`src/rtl/render_pkg.sv`:
```
// rtl/render_pkg.sv - shared constants and FSM state type for the number renderer
package render_pkg;
  localparam int DIGIT_W           = 12;
  localparam int DIGIT_H           = 18;
  localparam int RENDER_MIN_CYCLES = 4 * DIGIT_W * DIGIT_H;

  typedef enum logic [2:0] {
    ST_IDLE,
    ST_LOAD,
    ST_CONVERT,
    ST_DRAW,
    ST_DONE
  } rn_state_t;

  function automatic longint pow10(input int n);
    longint r;
    r = 1;
    for (int i = 0; i < n; i++) r = r * 10;
    return r;
  endfunction
endpackage

```
`src/rtl/bin2bcd_seq.sv`:
```
// rtl/bin2bcd_seq.sv - multi-cycle double-dabble binary to BCD converter
module bin2bcd_seq #(
  parameter int VAL_W  = 17,
  parameter int DIGITS = 5
) (
  input  logic                  clk,
  input  logic                  rst,
  input  logic                  load,
  input  logic [VAL_W-1:0]      bin,
  output logic [4*DIGITS-1:0]   bcd,
  output logic                  valid
);
  localparam int CNT_W = $clog2(VAL_W + 1);

  logic [VAL_W-1:0]    shift;
  logic [CNT_W-1:0]    iter;
  logic [4*DIGITS-1:0] adj;

  always_comb begin
    adj = bcd;
    for (int i = 0; i < DIGITS; i++) begin
      if (bcd[4*i +: 4] >= 4'd5) adj[4*i +: 4] = bcd[4*i +: 4] + 4'd3;
    end
  end

  assign valid = (iter == CNT_W'(VAL_W));

  // The counter parks at VAL_W so the result stays stable until the next load.
  always_ff @(posedge clk) begin
    if (rst) begin
      bcd   <= '0;
      shift <= '0;
      iter  <= CNT_W'(VAL_W);
    end else if (load) begin
      bcd   <= '0;
      shift <= bin;
      iter  <= '0;
    end else if (!valid) begin
      {bcd, shift} <= {adj, shift} << 1;
      iter         <= iter + 1'b1;
    end
  end
endmodule

```
`src/rtl/render_number.sv`:
```
// rtl/render_number.sv - right-aligned decimal renderer feeding the single-digit renderer
module render_number #(
  parameter int DIGITS       = 5,
  parameter int VAL_W        = 17,
  parameter int DIGIT_W      = 12,
  parameter int DIGIT_CYCLES = 1024,
  parameter int LZ_BLANK     = 1
) (
  input  logic             clk,
  input  logic             rst,
  input  logic             start,
  input  logic [VAL_W-1:0] value,
  input  logic [9:0]       top,
  input  logic [9:0]       left,
  output logic             busy,
  output logic             done,
  output logic             overflow,
  output logic [3:0]       digit,
  output logic [9:0]       digit_top,
  output logic [9:0]       digit_left,
  output logic             digit_start
);
  import render_pkg::*;

  localparam int     IDX_W   = (DIGITS > 1) ? $clog2(DIGITS) : 1;
  localparam int     WIN_W   = $clog2(DIGIT_CYCLES);
  localparam longint MAX_VAL = pow10(DIGITS) - 1;

  rn_state_t             state;
  logic [9:0]            top_q, left_q;
  logic                  accept, over_in;
  logic [VAL_W-1:0]      value_sat;
  logic [4*DIGITS-1:0]   bcd;
  logic                  bcd_valid;
  logic [IDX_W-1:0]      idx, first_idx, sel_idx;
  logic [WIN_W-1:0]      win;
  logic [3:0]            digit_nxt;
  logic [9:0]            left_nxt;

  assign accept    = (state == ST_IDLE) && start;
  assign over_in   = 64'(value) > 64'(MAX_VAL);
  assign value_sat = over_in ? VAL_W'(MAX_VAL) : value;

  // Conversion starts on the accept edge so the BCD result is ready as CONVERT ends.
  bin2bcd_seq #(.VAL_W(VAL_W), .DIGITS(DIGITS)) u_bin2bcd (
    .clk   (clk),
    .rst   (rst),
    .load  (accept),
    .bin   (value_sat),
    .bcd   (bcd),
    .valid (bcd_valid)
  );

  always_comb begin
    first_idx = IDX_W'(DIGITS - 1);
    if (LZ_BLANK == 0) begin
      first_idx = '0;
    end else begin
      for (int i = DIGITS - 1; i >= 0; i--) begin
        if (bcd[4*(DIGITS-1-i) +: 4] != 4'd0) first_idx = IDX_W'(i);
      end
    end
  end

  assign sel_idx   = (state == ST_DRAW) ? idx + 1'b1 : first_idx;
  assign digit_nxt = bcd[4*(DIGITS-1-int'(sel_idx)) +: 4];
  assign left_nxt  = left_q + 10'(int'(sel_idx) * DIGIT_W);

  always_ff @(posedge clk) begin
    if (rst) begin
      state       <= ST_IDLE;
      busy        <= 1'b0;
      done        <= 1'b0;
      overflow    <= 1'b0;
      digit       <= '0;
      digit_top   <= '0;
      digit_left  <= '0;
      digit_start <= 1'b0;
      idx         <= '0;
      win         <= '0;
      top_q       <= '0;
      left_q      <= '0;
    end else begin
      done        <= 1'b0;
      digit_start <= 1'b0;
      case (state)
        ST_IDLE: begin
          if (start) begin
            top_q    <= top;
            left_q   <= left;
            overflow <= over_in;
            busy     <= 1'b1;
            state    <= ST_LOAD;
          end
        end
        ST_LOAD: state <= ST_CONVERT;
        ST_CONVERT: begin
          if (bcd_valid) begin
            idx         <= first_idx;
            win         <= '0;
            digit_start <= 1'b1;
            digit       <= digit_nxt;
            digit_top   <= top_q;
            digit_left  <= left_nxt;
            state       <= ST_DRAW;
          end
        end
        ST_DRAW: begin
          if (win == WIN_W'(DIGIT_CYCLES - 1)) begin
            if (idx == IDX_W'(DIGITS - 1)) begin
              done  <= 1'b1;
              busy  <= 1'b0;
              state <= ST_DONE;
            end else begin
              idx         <= idx + 1'b1;
              win         <= '0;
              digit_start <= 1'b1;
              digit       <= digit_nxt;
              digit_top   <= top_q;
              digit_left  <= left_nxt;
            end
          end else begin
            win <= win + 1'b1;
          end
        end
        ST_DONE: state <= ST_IDLE;
        default: state <= ST_IDLE;
      endcase
    end
  end
endmodule

```
`config.mk`:
```
export PLATFORM = ihp-sg13g2
export DESIGN_NAME = render_number
export DESIGN_NICKNAME = d
export VERILOG_FILES = /design/src/rtl/render_pkg.sv /design/src/rtl/bin2bcd_seq.sv /design/src/rtl/render_number.sv
export SDC_FILE = /design/constraint.sdc
export NUM_CORES = 1
export LEC_CHECK = 0
export BUFFER_PORTS_ARGS = -buffer_cell sg13g2_buf_2
export CORE_AREA = 25 25 194 197
export DETAILED_ROUTE_END_ITERATION = 6
export DIE_AREA = 0 0 219 222
export RECOVER_POWER = 25
export SYNTH_ARGS = -nofsm -noshare
export SYNTH_HDL_FRONTEND = slang
export SYNTH_HIERARCHICAL = 1
export SYNTH_SLANG_ARGS = --single-unit
```
`constraint.sdc`:
```
create_clock -name clk -period 2.7 [get_ports clk]
set_input_delay 0.135 -clock clk [delete_from_list [all_inputs] [get_ports clk]]
set_output_delay 0.135 -clock clk [all_outputs]
set_load 0.02 [all_outputs]
```
`ihp-sg13g2_excerpts/config.mk`:
```
# Some lines of ihp-sg13g2/config.mk
# The design's config.mk overrides what is set with ?=.
export DONT_USE_CELLS += \
sg13g2_lgcp_1 \
sg13g2_sighold \
sg13g2_slgcp_1 \
sg13g2_dfrbp_2
export IO_PLACER_V ?= Metal2
export IO_PLACER_H ?= Metal3
export CORE_MARGIN ?= 17.5
export PLACE_DENSITY ?= 0.65
export MIN_ROUTING_LAYER    ?= Metal2
export MAX_ROUTING_LAYER    ?= Metal5
```
`ihp-sg13g2_excerpts/tech.lef`:
```
# Some lines of ihp-sg13g2/lef/sg13g2_tech.lef
LAYER Metal2
  TYPE ROUTING ;
  DIRECTION VERTICAL ;
  PITCH 0.48 ;
  WIDTH 0.20 ;
END Metal2
LAYER Metal3
  TYPE ROUTING ;
  DIRECTION HORIZONTAL ;
  PITCH 0.42 ;
  WIDTH 0.20 ;
END Metal3
LAYER Metal4
  TYPE ROUTING ;
  DIRECTION VERTICAL ;
  PITCH 0.48 ;
  WIDTH 0.20 ;
END Metal4
LAYER Metal5
  TYPE ROUTING ;
  DIRECTION HORIZONTAL ;
  PITCH 0.42 ;
  WIDTH 0.20 ;
END Metal5
# Some lines of ihp-sg13g2/lef/sg13g2_stdcell.lef
SITE CoreSite
  CLASS CORE ;
  SIZE 0.48 BY 3.78 ;
END CoreSite
```
`ihp-sg13g2_excerpts/setRC.tcl`:
```
# Some lines of ihp-sg13g2/setRC.tcl
# kohm/um and pF/um, for estimates until the routed wires are extracted.
set_layer_rc -layer Metal2 -resistance 2.53519E-03 -capacitance 1.69121E-04
set_layer_rc -layer Metal3 -resistance 1.54329E-03 -capacitance 1.82832E-04
set_layer_rc -layer Metal4 -resistance 6.31424E-04 -capacitance 1.66454E-04
set_layer_rc -layer Metal5 -resistance 6.84051E-04 -capacitance 8.57431E-05
set_wire_rc -signal -resistance 2.07259E-03 -capacitance 1.73072E-04
set_wire_rc -clock -resistance 2.48603E-03 -capacitance 1.44812E-04
```
`ihp-sg13g2_excerpts/cells.lib`:
```
/* Parts of the Liberty data used for synthesis and timing (excerpt, values as in the source).
   Cells: for some kinds of gate, the type with the most instances after synthesis of the first run.
   Some cells of the worst setup path after synthesis of the first run are included. Some of that
   path's arcs have their delay table, with only the index points near the path's slews and loads.
   Where several tables fit an arc's edges, the slowest sets its delay; tables that set no delay on
   this path are left out. Everything else is left out. */
/* ihp-sg13g2/lib/sg13g2_stdcell_typ_1p20V_25C.lib */
library (sg13g2_stdcell_typ_1p20V_25C) {
  delay_model : table_lookup;
  capacitive_load_unit (1,pf);
  leakage_power_unit : "1pW";
  time_unit : "1ns";
  voltage_unit : "1V";
  nom_temperature : 25;
  nom_voltage : 1.2;
  operating_conditions (sg13g2_stdcell_typ_1p20V_25C) {
    process : 1;
    temperature : 25;
    voltage : 1.2;
  }
  lu_table_template (TIMING_DELAY_7x7ds1) {
    variable_1 : input_net_transition;
    variable_2 : total_output_net_capacitance;
  }
  cell (sg13g2_a21oi_1) {
    area : 9.072;
    cell_leakage_power : 114.477;
    pin (Y) {
      direction : "output";
      function : "!((A1*A2)+B1)";
      max_capacitance : 0.3;
    }
    pin (A1) {
      direction : "input";
      capacitance : 0.00301392;
    }
    pin (A2) {
      direction : "input";
      capacitance : 0.00304949;
    }
    pin (B1) {
      direction : "input";
      capacitance : 0.00287829;
    }
  }
  cell (sg13g2_a22oi_1) {
    area : 10.8486;
    pin (Y) {
      direction : "output";
      function : "!((A1*A2)+(B1*B2))";
      max_capacitance : 0.3;
      timing () {
        related_pin : "B2";
        timing_sense : negative_unate;
        timing_type : combinational;
        when : "(A1 * !A2)";
        cell_rise (TIMING_DELAY_7x7ds1) {
          index_1 ("0.0186, 0.0966, 0.174");
          index_2 ("0.001, 0.0234");
          values ( \
            "0.0488768, 0.181292", \
            "0.0767183, 0.216653", \
            "0.0944001, 0.250369" \
          );
        }
      }
    }
    pin (A1) {
      direction : "input";
      capacitance : 0.00310361;
    }
    pin (A2) {
      direction : "input";
      capacitance : 0.00309569;
    }
    pin (B1) {
      direction : "input";
      capacitance : 0.00303787;
    }
    pin (B2) {
      direction : "input";
      capacitance : 0.00301539;
    }
  }
  cell (sg13g2_buf_2) {
    area : 9.072;
    pin (X) {
      direction : "output";
      function : "A";
      max_capacitance : 0.6;
      timing () {
        related_pin : "A";
        timing_sense : positive_unate;
        timing_type : combinational;
        cell_rise (TIMING_DELAY_7x7ds1) {
          index_1 ("0.0186, 0.0966");
          index_2 ("0.001, 0.0468, 0.078");
          values ( \
            "0.0560683, 0.126202, 0.169967", \
            "0.0935084, 0.164723, 0.20844" \
          );
        }
      }
    }
    pin (A) {
      direction : "input";
      capacitance : 0.00261926;
    }
  }
  cell (sg13g2_dfrbpq_1) {
    area : 48.9888;
    cell_leakage_power : 510.516;
    pin (Q) {
      direction : "output";
      function : "IQ";
      max_capacitance : 0.3;
      timing () {
        related_pin : "CLK";
        timing_sense : non_unate;
        timing_type : rising_edge;
        cell_fall (TIMING_DELAY_7x7ds1) {
          index_1 ("0.0186, 0.0966");
          index_2 ("0.001, 0.0234, 0.039, 0.0648");
          values ( \
            "0.154285, 0.209118, 0.243731, 0.300859", \
            "0.191894, 0.246853, 0.281603, 0.338701" \
          );
        }
      }
    }
    pin (CLK) {
      direction : "input";
      capacitance : 0.00276968;
    }
    pin (D) {
      direction : "input";
      capacitance : 0.00141962;
    }
    pin (RESET_B) {
      direction : "input";
      capacitance : 0.00508666;
    }
    ff (IQ,IQN) {
      clear : "RESET_B'";
      clocked_on : "CLK";
      next_state : "D";
    }
  }
  cell (sg13g2_mux2_1) {
    area : 18.144;
    pin (X) {
      direction : "output";
      function : "(!S*A0)+(S*A1)";
      max_capacitance : 0.3;
      timing () {
        related_pin : "S";
        timing_sense : negative_unate;
        timing_type : combinational;
        when : "(A0 * !A1)";
        cell_fall (TIMING_DELAY_7x7ds1) {
          index_1 ("0.0186, 0.0966, 0.174");
          index_2 ("0.001, 0.0234");
          values ( \
            "0.138607, 0.204684", \
            "0.171992, 0.237997", \
            "0.193266, 0.259153" \
          );
        }
      }
    }
    pin (A0) {
      direction : "input";
      capacitance : 0.00278055;
    }
    pin (A1) {
      direction : "input";
      capacitance : 0.00288461;
    }
    pin (S) {
      direction : "input";
      capacitance : 0.00505031;
    }
  }
  cell (sg13g2_nand2_1) {
    area : 7.2576;
    cell_leakage_power : 81.2456;
    pin (Y) {
      direction : "output";
      function : "!(A*B)";
      max_capacitance : 0.3;
      timing () {
        related_pin : "A";
        timing_sense : negative_unate;
        timing_type : combinational;
        cell_rise (TIMING_DELAY_7x7ds1) {
          index_1 ("0.0186, 0.0966");
          index_2 ("0.001, 0.0234");
          values ( \
            "0.022718, 0.0868603", \
            "0.0437056, 0.129513" \
          );
        }
      }
    }
    pin (A) {
      direction : "input";
      capacitance : 0.00288593;
    }
    pin (B) {
      direction : "input";
      capacitance : 0.00297812;
    }
  }
  cell (sg13g2_nor2_1) {
    area : 7.2576;
    cell_leakage_power : 82.9235;
    pin (Y) {
      direction : "output";
      function : "!(A+B)";
      max_capacitance : 0.3;
    }
    pin (A) {
      direction : "input";
      capacitance : 0.00304068;
    }
    pin (B) {
      direction : "input";
      capacitance : 0.00291906;
    }
  }
  cell (sg13g2_o21ai_1) {
    area : 9.072;
    cell_leakage_power : 126.64;
    pin (Y) {
      direction : "output";
      function : "!((A1+A2)*B1)";
      max_capacitance : 0.3;
      timing () {
        related_pin : "A2";
        timing_sense : negative_unate;
        timing_type : combinational;
        cell_rise (TIMING_DELAY_7x7ds1) {
          index_1 ("0.0186, 0.0966, 0.174");
          index_2 ("0.001, 0.0234");
          values ( \
            "0.0584838, 0.216364", \
            "0.0878974, 0.251992", \
            "0.108542, 0.286795" \
          );
        }
      }
    }
    pin (A1) {
      direction : "input";
      capacitance : 0.00337155;
    }
    pin (A2) {
      direction : "input";
      capacitance : 0.0033406;
    }
    pin (B1) {
      direction : "input";
      capacitance : 0.00320963;
    }
  }
  cell (sg13g2_or3_1) {
    area : 12.7008;
    pin (X) {
      direction : "output";
      function : "(A+B+C)";
      max_capacitance : 0.3;
      timing () {
        related_pin : "A";
        timing_sense : positive_unate;
        timing_type : combinational;
        cell_fall (TIMING_DELAY_7x7ds1) {
          index_1 ("0.0186, 0.0966");
          index_2 ("0.001, 0.0234");
          values ( \
            "0.132965, 0.207909", \
            "0.159973, 0.235072" \
          );
        }
      }
    }
    pin (A) {
      direction : "input";
      capacitance : 0.00259423;
    }
    pin (B) {
      direction : "input";
      capacitance : 0.00252763;
    }
    pin (C) {
      direction : "input";
      capacitance : 0.00240308;
    }
  }
}
```
After elaboration in Yosys (flattened, before gate mapping):

Index checks and enable logic that the tools add are counted.
W data, S select, Z words.

* input bits: 40
* flip-flop bits (word level): 106
* word-level logic and storage cells: 113
* output and inout bits: 28

* shift-type cells: 1
* bitwise gates (word level): 2
* multiply operators: 1
* reductions and logical operators: 15
* equal/unequal tests: 13
* add/sub/neg operators: 10
* $lt $le $gt $ge: 6
* mux-type cells: 49

Operator list (count)
* $mux W10: 9
* $pmux W10 S2: 3
* $mux W17: 3
* $mux W3: 13
* $mux W4: 7
* $ge A4 B3 Y1 const B: 5
* $shiftx A20 B6 Y4: 1
* $gt A17 B17 Y1 const B: 1
* $add A4 B2 Y4 const B: 4
* $reduce_bool A4 Y1: 4
* $pmux W3 S4: 1
* $reduce_and A4 Y1: 3
* $add A10 B1 Y10 const B: 1
* $add A10 B7 Y10: 1
* $eq A10 B10 Y1 const B: 1
* $mux W5: 2
* $pmux W4 S2: 1
* $mux W1: 7
* $eq A3 B2 Y1 const B: 2
* $ne A2 B1 Y1 const B: 3
* $ne A2 B2 Y1 const B: 3
* $pmux W3 S2: 1
* $add A5 B1 Y5 const B: 1
* $eq A5 B5 Y1 const B: 1
* 16 further kinds: 19

Longest topological paths before layout:

Gate-level depths: netlist of the first run.

* depth after elaboration: 11
* mapped depth: 12
* mapped depth without buffers: 10

By module:

Netlist of the first run, hierarchy kept.

Modules (own cells, without submodules)
* render_number: area an instance 6466.4 sq um, instances 1, cells an instance 418
* bin2bcd_seq: area an instance 4412.2 sq um, instances 1, cells an instance 247

Worst setup path after synthesis of the first run:

No wires, ideal clock.

* kind: reg-to-reg
* start point: reg u_bin2bcd.bcd[8]
* end point: reg digit_left[9]
* data arrival time: 1.705 ns
* stages on the path, launching flop included: 12
* period minus slack after synthesis: 1.823 ns
* required time: 2.582 ns
* setup slack: 0.877 ns
* path buffers: 1
* library setup time: 0.118 ns
* path through: dfrbpq_1 > or4_1 > o21ai_1 > a21o_1 > buf_2 > a22oi_1 > a221oi_1 > nor3_1 > or3_1 > a22oi_1 > mux2_1 > nand2_1

* cells in the longest elaborated chain, start to end: 10
* elaborated cells on any way between the ends: 11

RTL lines
* start, declared: RTL line bin2bcd_seq.sv:10 `output logic [4*DIGITS-1:0] bcd,`
* start signal, assigned: RTL line bin2bcd_seq.sv:39 `{bcd, shift} <= {adj, shift} << 1;`
* $reduce_bool A4 Y1 *: RTL line render_number.sv:60 `if (bcd[4*(DIGITS-1-i) +: 4] != 4'd0) first_idx = IDX_W'(i);`
* $mux W3 * (3 in a row): RTL line render_number.sv:60
* $mux W3 *: RTL line render_number.sv:65 `assign sel_idx = (state == ST_DRAW) ? idx + 1'b1 : first_idx;`
* $mul A3 B2 Y5 *: RTL line render_number.sv:67 `assign left_nxt = left_q + 10'(int'(sel_idx) * DIGIT_W);`
* $add A10 B7 Y10 *: RTL line render_number.sv:67
* $mux W10: RTL line render_number.sv:110 `if (idx == IDX_W'(DIGITS - 1)) begin`
* $mux W10: RTL line render_number.sv:109 `if (win == WIN_W'(DIGIT_CYCLES - 1)) begin`
* $pmux W10 S2 *: RTL line render_number.sv:86 `case (state)`
* end signal, assigned: RTL line render_number.sv:104 `digit_left <= left_nxt;`
* end signal, assigned: RTL line render_number.sv:120 `digit_left <= left_nxt;`
* end, declared: RTL line render_number.sv:20 `output logic [9:0] digit_left,`

Mark *: on every way between the ends. The rest lies on a longest branch, timed or not. The select of a mux whose other input is x is not followed.
A chain may end at the register's enable or synchronous reset.

Worst setup path after layout of the first run:

* start point: reg u_bin2bcd.bcd[14]
* end point: reg digit_left[9]

* cells in the longest elaborated chain, start to end: 9
* elaborated cells on any way between the ends: 10

RTL lines (RTL line)
* $reduce_bool A4 Y1 *: render_number.sv:60
* $mux W3 * (2 in a row): render_number.sv:60
* $mux W3 *: render_number.sv:65
* $mul A3 B2 Y5 *: render_number.sv:67
* $add A10 B7 Y10 *: render_number.sv:67
* $mux W10: render_number.sv:110
* $mux W10: render_number.sv:109
* $pmux W10 S2 *: render_number.sv:86

Marked as above.

The excerpt's cells in the synthesized netlist of the first run:

Cells by type
* dfrbpq_1: count 106, area 5192.8 sq um
* nand2_1: count 91, area 660.4 sq um
* a21oi_1: count 76, area 689.5 sq um
* nor2_1: count 55, area 399.2 sq um
* o21ai_1: count 43, area 390.1 sq um
* a22oi_1: count 14, area 151.9 sq um
* mux2_1: count 9, area 163.3 sq um
* buf_2: count 4, area 36.3 sq um
* or3_1: count 3, area 38.1 sq um
* types not in the excerpt (29): count 264, area 3157.1 sq um
* total: count 665, area 10878.6 sq um

Cell delays on the worst setup path before layout of the first run:

No wires, ideal clock.

* kind: reg-to-reg
* launch clock arrival: 0.0000 ns

Arcs
* dfrbpq_1: pins CLK->Q, edge in and out rise->fall, input slew 0.0000 ns, fanout 9, output load 0.0284 pF, arc delay 0.2111 ns
* or4_1: pins A->X, edge in and out fall->fall, input slew 0.0934 ns, fanout 1, output load 0.0032 pF, arc delay 0.2198 ns
* o21ai_1: pins A2->Y, edge in and out fall->rise, input slew 0.0427 ns, fanout 2, output load 0.0085 pF, arc delay 0.1209 ns
* a21o_1: pins A1->X, edge in and out rise->rise, input slew 0.1214 ns, fanout 1, output load 0.0027 pF, arc delay 0.1301 ns
* buf_2: pins A->X, edge in and out rise->rise, input slew 0.0295 ns, fanout 8, output load 0.0280 pF, arc delay 0.1028 ns
* a22oi_1: pins A2->Y, edge in and out rise->fall, input slew 0.0678 ns, fanout 1, output load 0.0029 pF, arc delay 0.0760 ns
* a221oi_1: pins B1->Y, edge in and out fall->rise, input slew 0.0647 ns, fanout 5, output load 0.0150 pF, arc delay 0.2378 ns
* nor3_1: pins B->Y, edge in and out rise->fall, input slew 0.2543 ns, fanout 1, output load 0.0026 pF, arc delay 0.0896 ns
* or3_1: pins A->X, edge in and out fall->fall, input slew 0.0617 ns, fanout 3, output load 0.0115 pF, arc delay 0.1832 ns
* a22oi_1: pins B2->Y, edge in and out fall->rise, input slew 0.0598 ns, fanout 2, output load 0.0102 pF, arc delay 0.1196 ns
* mux2_1: pins S->X, edge in and out rise->fall, input slew 0.1244 ns, fanout 1, output load 0.0028 pF, arc delay 0.1851 ns
* nand2_1: pins A->Y, edge in and out fall->rise, input slew 0.0356 ns, fanout 1, output load 0.0014 pF, arc delay 0.0286 ns

* data arrival time: 1.7046 ns
* required time: 2.5819 ns
* setup slack: 0.8774 ns

==> results of run 1 <==
-- logic make-up after synthesis --
| logic type | after synthesis |
|---|---|
| xor+xnor | 21 |
| simple gates | 325 |
| buf+inv | 58 |
| other cells | 2 |
| compound gates | 140 |
| mux | 13 |
| flops | 106 |
-- worst paths after layout --
kind / slack, ns / depth (start not counted) / end / from
setup reg to reg: 0.46 / 11 / digit_left[9] / u_bin2bcd/bcd[14]
hold reg to reg: 0.29 / 1 / state[1] / state[2]
hold / removal: 0.01 / 3 / top_q[8] / top[8]
setup / recovery: 0.46 / 11 / digit_left[9] / u_bin2bcd/bcd[14]
-- worst max-delay path: cells and delay by family (launching register included) --
| kind | cells | cell delay [ns] |
|---|---|---|
| multiplexers | 1 | 0.19 |
| buffers and inverters | 1 | 0.31 |
| flip-flops | 1 | 0.24 |
| AO/OA/AOI/OAI | 3 | 0.59 |
| AND/OR/NAND/NOR | 6 | 0.79 |
-- state kept, by name, summed over array words and instances, names as in the netlist --
register	count
busy	1
digit	4
digit_left	10
digit_start	1
digit_top	10
done	1
idx	3
left_q	10
overflow	1
state	3
top_q	10
u_bin2bcd/bcd	20
u_bin2bcd/iter	5
u_bin2bcd/shift	17
win	10
-- stage by stage --
stage,hold WS (ns),setup WS (ns),area [µm²],util,power [µW]
2_1_floorplan,0.241,0.877,11600,-,3080
3_3_place_gp,0.263,0.545,12200,0.425,3210
3_5_place_dp,0.272,0.507,12200,0.425,3220
4_1_cts,0.000766,0.510,13200,0.459,4580
5_1_grt,0.00102,0.324,13100,0.457,4740
6_report,0.0144,0.464,13100,0.457,4550
-- cells in the mapped netlist (5+ instances only) --
| cell type | number | area, µm² |
|---|---|---|
| dfrbpq_1 | 106 | 5190 |
| nand2_1 | 91 | 660 |
| a21oi_1 | 76 | 689 |
| nor2_1 | 55 | 399 |
| o21ai_1 | 43 | 390 |
| nor3_1 | 36 | 327 |
| buf_1 | 27 | 196 |
| nor2b_1 | 23 | 209 |
| nor4_2 | 21 | 457 |
| nand3_1 | 19 | 172 |
| or2_1 | 17 | 154 |
| and2_1 | 16 | 145 |
| a22oi_1 | 14 | 152 |
| inv_1 | 14 | 76.2 |
| xnor2_1 | 13 | 189 |
| nor3_2 | 12 | 196 |
| mux2_1 | 9 | 163 |
| nand2b_1 | 8 | 72.6 |
| xor2_1 | 8 | 116 |
| buf_8 | 7 | 165 |
| nand3b_1 | 6 | 76.2 |
| and4_1 | 5 | 72.6 |
-- power by group --
part           internal [µW]  switching, µW
clock network            893            448
logic                    362            477
registers               2290           74.2
-- metal layers --
layer,routed length (µm),track usage
Metal5,0,0
Metal4,191,0
Metal3,8460,0.0894
Metal2,11000,0.141
-- layout make-up --
| cell class | count | area, µm² | share of cell area |
|---|---|---|---|
| clock inverter | 6 | 32.7 | 0.00249 |
| tie | 106 | 769 | 0.0587 |
| timing repair buffer | 139 | 1190 | 0.0907 |
| inverter | 15 | 87.1 | 0.00665 |
| multi-input combinational | 499 | 5080 | 0.388 |
| clock buffer | 17 | 749 | 0.0572 |
| sequential | 106 | 5190 | 0.396 |
-- what timing repair did --
item	4_1_cts	5_1_grt
setup buffers	0	0
hold buffers	12	0
hold endpoints to repair	12	0
==> key figures, run 1 <==
Synth
  – Register area share after synthesis: 0.477
  – Top_reg_cell synth: dfrbpq_1
  – Post-Syn Instances: 665
  – Post-synthesis mux area share: 0.0290
  – Synthesized area per cell: 16.4 µm²
  – Seq cells post-synth: 106
  – Post-synthesis simple-gate area fraction: 0.288
  – Yosys cell types: 38
  – Largest family of logic cells by synthesized area: simple AND/OR/NAND/NOR gates
  – Synth Cell Area: 0.0109 mm²
  – YS warnings: 4
  – Compound-gate portion of the synthesized area: 0.122
  – Post-synthesis xor/xnor area fraction: 0.0280

Routing
  – Routed WL: 19,700 µm
  – Routed via count: 4,937
  – Post-route DRC: 0
  – DR pass1 iterations: 4
  – Via density: 5.56
  – Wire length per cell: 22.2 µm
  – DRT iter0 DRCs: 223
  – Routed Antenna Nets: 0

Placement
  – # port buffers: 67
  – Detail Placement HPWL: 15,400 µm
  – GP Congestion: 0.500
  – Cells after DPL: 853

Clock tree
  – Root Buffer: buf_8
  – CTS resizes: 0
  – Clock Sinks: 106
  – Num CTS Buffers: 17
  – Bufs on Longest Clock Path: 2
  – CTS tree: built
  – Clk slew on worst S/H paths: 0.03 ns
  – Clk Latency, worst-skew pair: 0.30 ns
  – CTS HTree Levels: 4

Global routing
  – Initial antenna violation count: 0
  – Overall Global Routing Usage: 0.0562
  – Gr ovfl total: 0
  – Largest net degree at the start of global routing: 17
  – Global-route wire length before repair: 32,000 µm
  – Vias in the first global route: 5,195

Cells and area
  – Layout cell share with drive strength beyond 1: 0.108
  – Most frequent cells in the layout: 106 x dfrbpq_1, 106 x tiehi, 91 x nand2_1
  – Post-Layout Cell Count: 888
  – P&R area growth vs syn: 20.4%
  – Fillcell total: 1,737
  – ANT cells: 0
  – Total Nets Final: 924

Power
  – Pwr dens: 347 mW/mm²
  – Peak supply drop: 0.00493 V
  – Leak: 1.03 µW

Critical path
  – Crit-path cells: nor4_2, nand3_1, o21ai_1, buf_1, nor2_1, a21oi_2, nor3_1, or3_1, a22oi_1, mux2_1, nand2_1
  – Worst path required time: 2.88 ns
  – Crit-path slowest cell: o21ai_1
  – Setup CP Type: flop to flop
  – Max stage delay on crit path: 0.33 ns
  – CP Launch Type: flop
  – Peak fanout along the critical path: 8
  – CP arrival: 2.42 ns
  – CP endpoint kind: flop

STA
  – Worst Max-Slew Pin Slew: 0.357 ns
  – # setup viols final: 0
  – Final Hold Vio Count: 0
  – Worst Skew: 0.00229 ns
  – Final Cycle Share: 0.828
  – Max-fanout violation count: 1
  – Fin Setup TNS: 0 ns
  – RSZ-0062 raised after global routing: false
  – Max-slew violation count: 0
  – Fmax: 447 MHz
  – Slew HR: 0.858
  – Period minus WS final: 2.24 ns

Die
  – Die height: 222 µm
  – Core Region: 0.0287 mm²
  – Core Rows: 45
  – Die Width: 219 µm
  – Initial Util: 0.380
  – Area of the die: 0.0486 mm²
  – Top Ports: 68
  – TAP cells: 0

Worst hold path
  – Hold Path Class: input pin to flop

Job
  – Max-capacitance violation count: 0

Outcome
  – Failing checks: fanout limit
  – Status: complete, but fails checks
Note: power is estimated with default switching activity, not from simulation.
==> inputs of run 2 (changes only) <==
Clock period 2.7 ns to 2.3 ns, I/O delays scaled along.
==> key figures, run 2 (synthesis gave the netlist of run 1 again) <==
Outcome
  – Status: complete, but fails checks
  – Failing checks: fanout limit

Power
  – Switch Pwr: 1190 µW
  – Total power: 5380 µW
  – Pwr dens: 406 mW/mm²
  – Peak supply drop: 0.00694 V
  – Sw frac: 0.222
  – Comb power frac: 0.186
  – Pint: 4180 µW
  – Clock Power Share: 0.297
  – Leak: 1.02 µW
  – Sequential share of power: 0.517

Cells and area
  – Max reg flops: 20
  – Total Nets Final: 935
  – ANT cells: 0
  – Fillcell total: 1,746
  – Top Registers: u_bin2bcd/bcd x20, u_bin2bcd/shift x17
  – P&R area growth vs syn: 21.8%
  – Top reg by flops: u_bin2bcd/bcd
  – Most frequent cells in the layout: 106 x dfrbpq_1, 106 x tiehi, 91 x nand2_1
  – Layout cell share with drive strength beyond 1: 0.109

Routing
  – DRT iter0 DRCs: 196
  – Wire length per cell: 22.2 µm
  – Routed via count: 5,090
  – Metal2 WL: 10,900 µm
  – Post-route DRC: 0
  – Wire length on Metal4: 234 µm
  – DR pass1 iterations: 4
  – Routed WL: 19,900 µm
  – DR WL Metal3: 8810 µm
  – Routed Antenna Nets: 0
  – Via density: 5.66

STA
  – Worst Skew: 0.00747 ns
  – # setup viols final: 0
  – Max-fanout violation count: 1
  – Period minus WS final: 2.06 ns
  – Final Hold Vio Count: 0
  – RSZ-0062 raised after global routing: false
  – Fin Setup TNS: 0 ns
  – Final Cycle Share: 0.895
  – Max-slew violation count: 0
  – Worst Max-Slew Pin Slew: 0.316 ns
  – Slew HR: 0.874
  – Fmax: 486 MHz
  – Worst setup margin: 0.242 ns
  – WHS: 0.0184 ns

Die
  – Core Rows: 45
  – Area of the die: 0.0486 mm²
  – TAP cells: 0
  – Core Region: 0.0287 mm²
  – Die height: 222 µm
  – Die Width: 219 µm
  – Top Ports: 68
  – Initial Util: 0.380

Clock tree
  – Bufs on Longest Clock Path: 2
  – Clock Sinks: 106
  – CTS HTree Levels: 4
  – CTS resizes: 0
  – Num CTS Buffers: 17
  – Clk Latency, worst-skew pair: 0.30 ns
  – Clk slew on worst S/H paths: 0.03 ns
  – Root Buffer: buf_8
  – CTS tree: built

Placement
  – Post-place setup slack: 0.180 ns
  – Detail Placement HPWL: 15,400 µm
  – # port buffers: 67
  – GP Congestion: 0.496

Global routing
  – Gr ovfl total: 0
  – Overall Global Routing Usage: 0.0566
  – Vias in the first global route: 5,208
  – Largest net degree at the start of global routing: 17
  – Global-route wire length before repair: 32,500 µm
  – Initial antenna violation count: 0

Critical path
  – Crit-path slowest cell: nand3b_1
  – Crit-path cells: nand3b_1, nor2_1, a21o_1, a22oi_1, a221oi_1, buf_2, nor3_1, or3_1, a22oi_1, mux2_1, nand2_1
  – Crit path max-delay family: simple AND/OR/NAND/NOR gates
  – Setup CP Type: flop to flop
  – Buffer and inverter count on the worst path: 1
  – CP endpoint kind: flop
  – Worst Setup SP: state[1]
  – Peak fanout along the critical path: 8
  – Worst path required time: 2.48 ns
  – CP arrival: 2.24 ns
  – CP Launch Type: flop
  – Most common cell on crit path: a22oi_1
  – Worst r2r src: state[1]
  – Max stage delay on crit path: 0.30 ns

Worst hold path
  – Hold Path Class: input pin to flop
  – Worst Hold Launch: left[4]

Job
  – Max-capacitance violation count: 0
==> run 2: worst min-delay path: stages <==
cell and delay [ns]:
buf_2 0.06, nand2_1 0.05, a21oi_1 0.06
==> run 2: timing repair <==
item,CTS,global route
hold buffers,19,0
endpoints found under the setup margin,0,2
endpoints found under the hold margin,19,0
setup buffers,0,1
==> run 2: final cells by class <==
class                           instances  area [µm²]  share of cell area
Multi-Input combinational cell        499        5080               0.383
Sequential cell                       106        5190               0.392
Inverter                               15        87.1             0.00657
Clock buffer                           17         749              0.0566
Clock inverter                          6        32.7             0.00247
Timing Repair Buffer                  150        1340               0.101
Tie cell                              106         769              0.0581
==> run 2: final timing paths <==
kind	endpoint	slack [ns]	cells after the start
setup / recovery	digit_left[9]	0.24	11
hold / removal	left_q[4]	0.02	3
setup reg to reg	digit_left[9]	0.24	11
hold reg to reg	state[1]	0.28	1
==> run 2: power by group through the flow <==
stage,clock network [µW],registers [µW],logic (µW)
floorplan,0,2790,826
global placement,0,2800,967
detailed placement,0,2800,972
CTS,1640,2780,998
global route,1700,2790,1120
finish,1600,2780,999
==> run 2: stage by stage <==
step	utilization	cells	instance area, µm²
4_1_cts	0.464	898	13300
3_3_place_gp	0.426	856	12200
2_1_floorplan	-	769	11600
6_report	0.462	899	13200
3_5_place_dp	0.426	856	12200
5_1_grt	0.462	899	13200
==> run 2: layer usage <==
metal	up-vias	share of wire	track usage
Metal2	2270	0.55	0.142
Metal1	2758	-	-
Metal3	62	0.44	0.0906
Metal4	0	0.012	0
Metal5	-	0	0
==> inputs of run 3 (changes only) <==
Settings changed: REMOVE_ABC_BUFFERS set to 1.
==> key figures, run 3 (synthesis gave the netlist of run 1 again) <==
Outcome
  – Status: complete, but fails checks
  – Failing checks: fanout limit

Global routing
  – Overall Global Routing Usage: 0.0545
  – Largest net degree at the start of global routing: 17
  – Metal3 Use GR: 0.0858
  – Initial antenna violation count: 0
  – Global-route wire length before repair: 30,800 µm
  – Global route hottest layer: Metal2
  – GRT Metal4 Usage: 0
  – Gr ovfl total: 0
  – Vias in the first global route: 5,019
  – Metal2 capacity usage during global routing: 0.138

Die
  – Initial Util: 0.380
  – Area of the die: 0.0486 mm²
  – Die height: 222 µm
  – Core Region: 0.0287 mm²
  – Core Rows: 45
  – Die Width: 219 µm
  – Top Ports: 68
  – TAP cells: 0

Worst hold path
  – Hold path cells: 2
  – Hold Path Class: input pin to flop

Routing
  – Routed via count: 5,105
  – DR pass1 iterations: 4
  – Post-route DRC: 0
  – Routed WL: 19,700 µm
  – Routed Antenna Nets: 0
  – Wire length per cell: 21.9 µm
  – DRT iter0 DRCs: 231
  – Via density: 5.66

Cells and area
  – Total Nets Final: 938
  – Area of the multi-input gates: 0.00508 mm²
  – Top reg by flops: u_bin2bcd/bcd
  – Fillcell total: 1,709
  – P&R area growth vs syn: 22.0%
  – Top Registers: u_bin2bcd/bcd x20, u_bin2bcd/shift x17
  – Most frequent cells in the layout: 106 x dfrbpq_1, 106 x tiehi, 93 x buf_1
  – Max reg flops: 20
  – Layout cell share with drive strength beyond 1: 0.108
  – Post-Layout Cell Count: 902
  – ANT cells: 0
  – FF+latch area: 0.00519 mm²

Job
  – Max-capacitance violation count: 0

STA
  – Fin Setup TNS: 0 ns
  – Worst Max-Slew Pin Slew: 0.331 ns
  – Period minus WS final: 2.08 ns
  – Final Hold Vio Count: 0
  – # setup viols final: 0
  – Max-slew violation count: 0
  – Worst Skew: 0.00922 ns
  – Fmax: 480 MHz
  – RSZ-0062 raised after global routing: false
  – Max-fanout violation count: 1
  – Final Cycle Share: 0.906
  – Slew HR: 0.868

Clock tree
  – CTS HTree Levels: 4
  – Clk slew on worst S/H paths: 0.03 ns
  – CTS tree: built
  – Bufs on Longest Clock Path: 2
  – Clk Latency, worst-skew pair: 0.31 ns
  – Clock Sinks: 106
  – CTS resizes: 0
  – Root Buffer: buf_8
  – Num CTS Buffers: 17

Critical path
  – Setup CP Type: flop to flop
  – Peak fanout along the critical path: 8
  – CP arrival: 2.27 ns
  – CP Launch Type: flop
  – Worst r2r path cells: 11
  – Worst path required time: 2.49 ns
  – CP endpoint kind: flop

Power
  – Leak: 1.03 µW
  – Peak supply drop: 0.00558 V
  – Pwr dens: 405 mW/mm²

Placement
  – GP Congestion: 0.506
  – # port buffers: 67
  – Detail Placement HPWL: 15,200 µm
  – Cells after DPL: 854
## run 3: cell count changes in the layout (fill, tap and decap cells not counted), sizes merged
cell	delta
buf	+3
## run 3: metal layers
layer / wire length, µm / up-vias
Metal1: - / 2765
Metal2: 10900 / 2277
Metal3: 8570 / 63
Metal4: 275 / 0
Metal5: 0 / -
## run 3: path summary, 6_finish.rpt
| check | start | end | slack [ns] |
|---|---|---|---|
| setup / recovery | u_bin2bcd/bcd[14] | digit_left[9] | 0.22 |
| hold / removal | rst | win[8] | 0.02 |
| setup reg to reg | u_bin2bcd/bcd[14] | digit_left[9] | 0.22 |
| hold reg to reg | state[2] | state[1] | 0.28 |
## run 3: layout make-up
cell class	count	area share
clock buffer	17	0.0565
tie	106	0.0580
clock inverter	6	0.00246
multi-input combinational	499	0.383
inverter	15	0.00656
timing repair buffer	153	0.102
sequential	106	0.391
## run 3: critical path: stages (launching register included)
cell and delay [ns]:
dfrbpq_1 0.24, nor4_2 0.24, nand3_1 0.14, o21ai_1 0.30
a22oi_1 0.13, a221oi_1 0.17, buf_2 0.14, nor3_1 0.05
or3_1 0.19, a22oi_1 0.14, mux2_1 0.19, nand2_1 0.03
## run 3: report_power, final
part	internal (µW)	switching [µW]
Combinational	444	562
Clock	1050	539
Sequential	2690	85.6
## run 3: what timing repair did
item	in CTS	in global routing
endpoints found under the setup margin	0	3
hold endpoints to repair	19	0
setup buffers	0	6
hold buffers	19	0
## run 3: stage by stage
step	area (µm²)	hold WS (ns)	power (µW)	setup slack, ns	util
6_report	13300	0.0170	5370	0.217	0.463
5_1_grt	13300	-0.00455	5600	0.0401	0.463
4_1_cts	13300	0.00706	5390	0.150	0.463
3_5_place_dp	12200	0.275	3770	0.137	0.425
3_3_place_gp	12200	0.268	3760	0.235	0.425
2_1_floorplan	11100	0.168	3510	-0.112	-
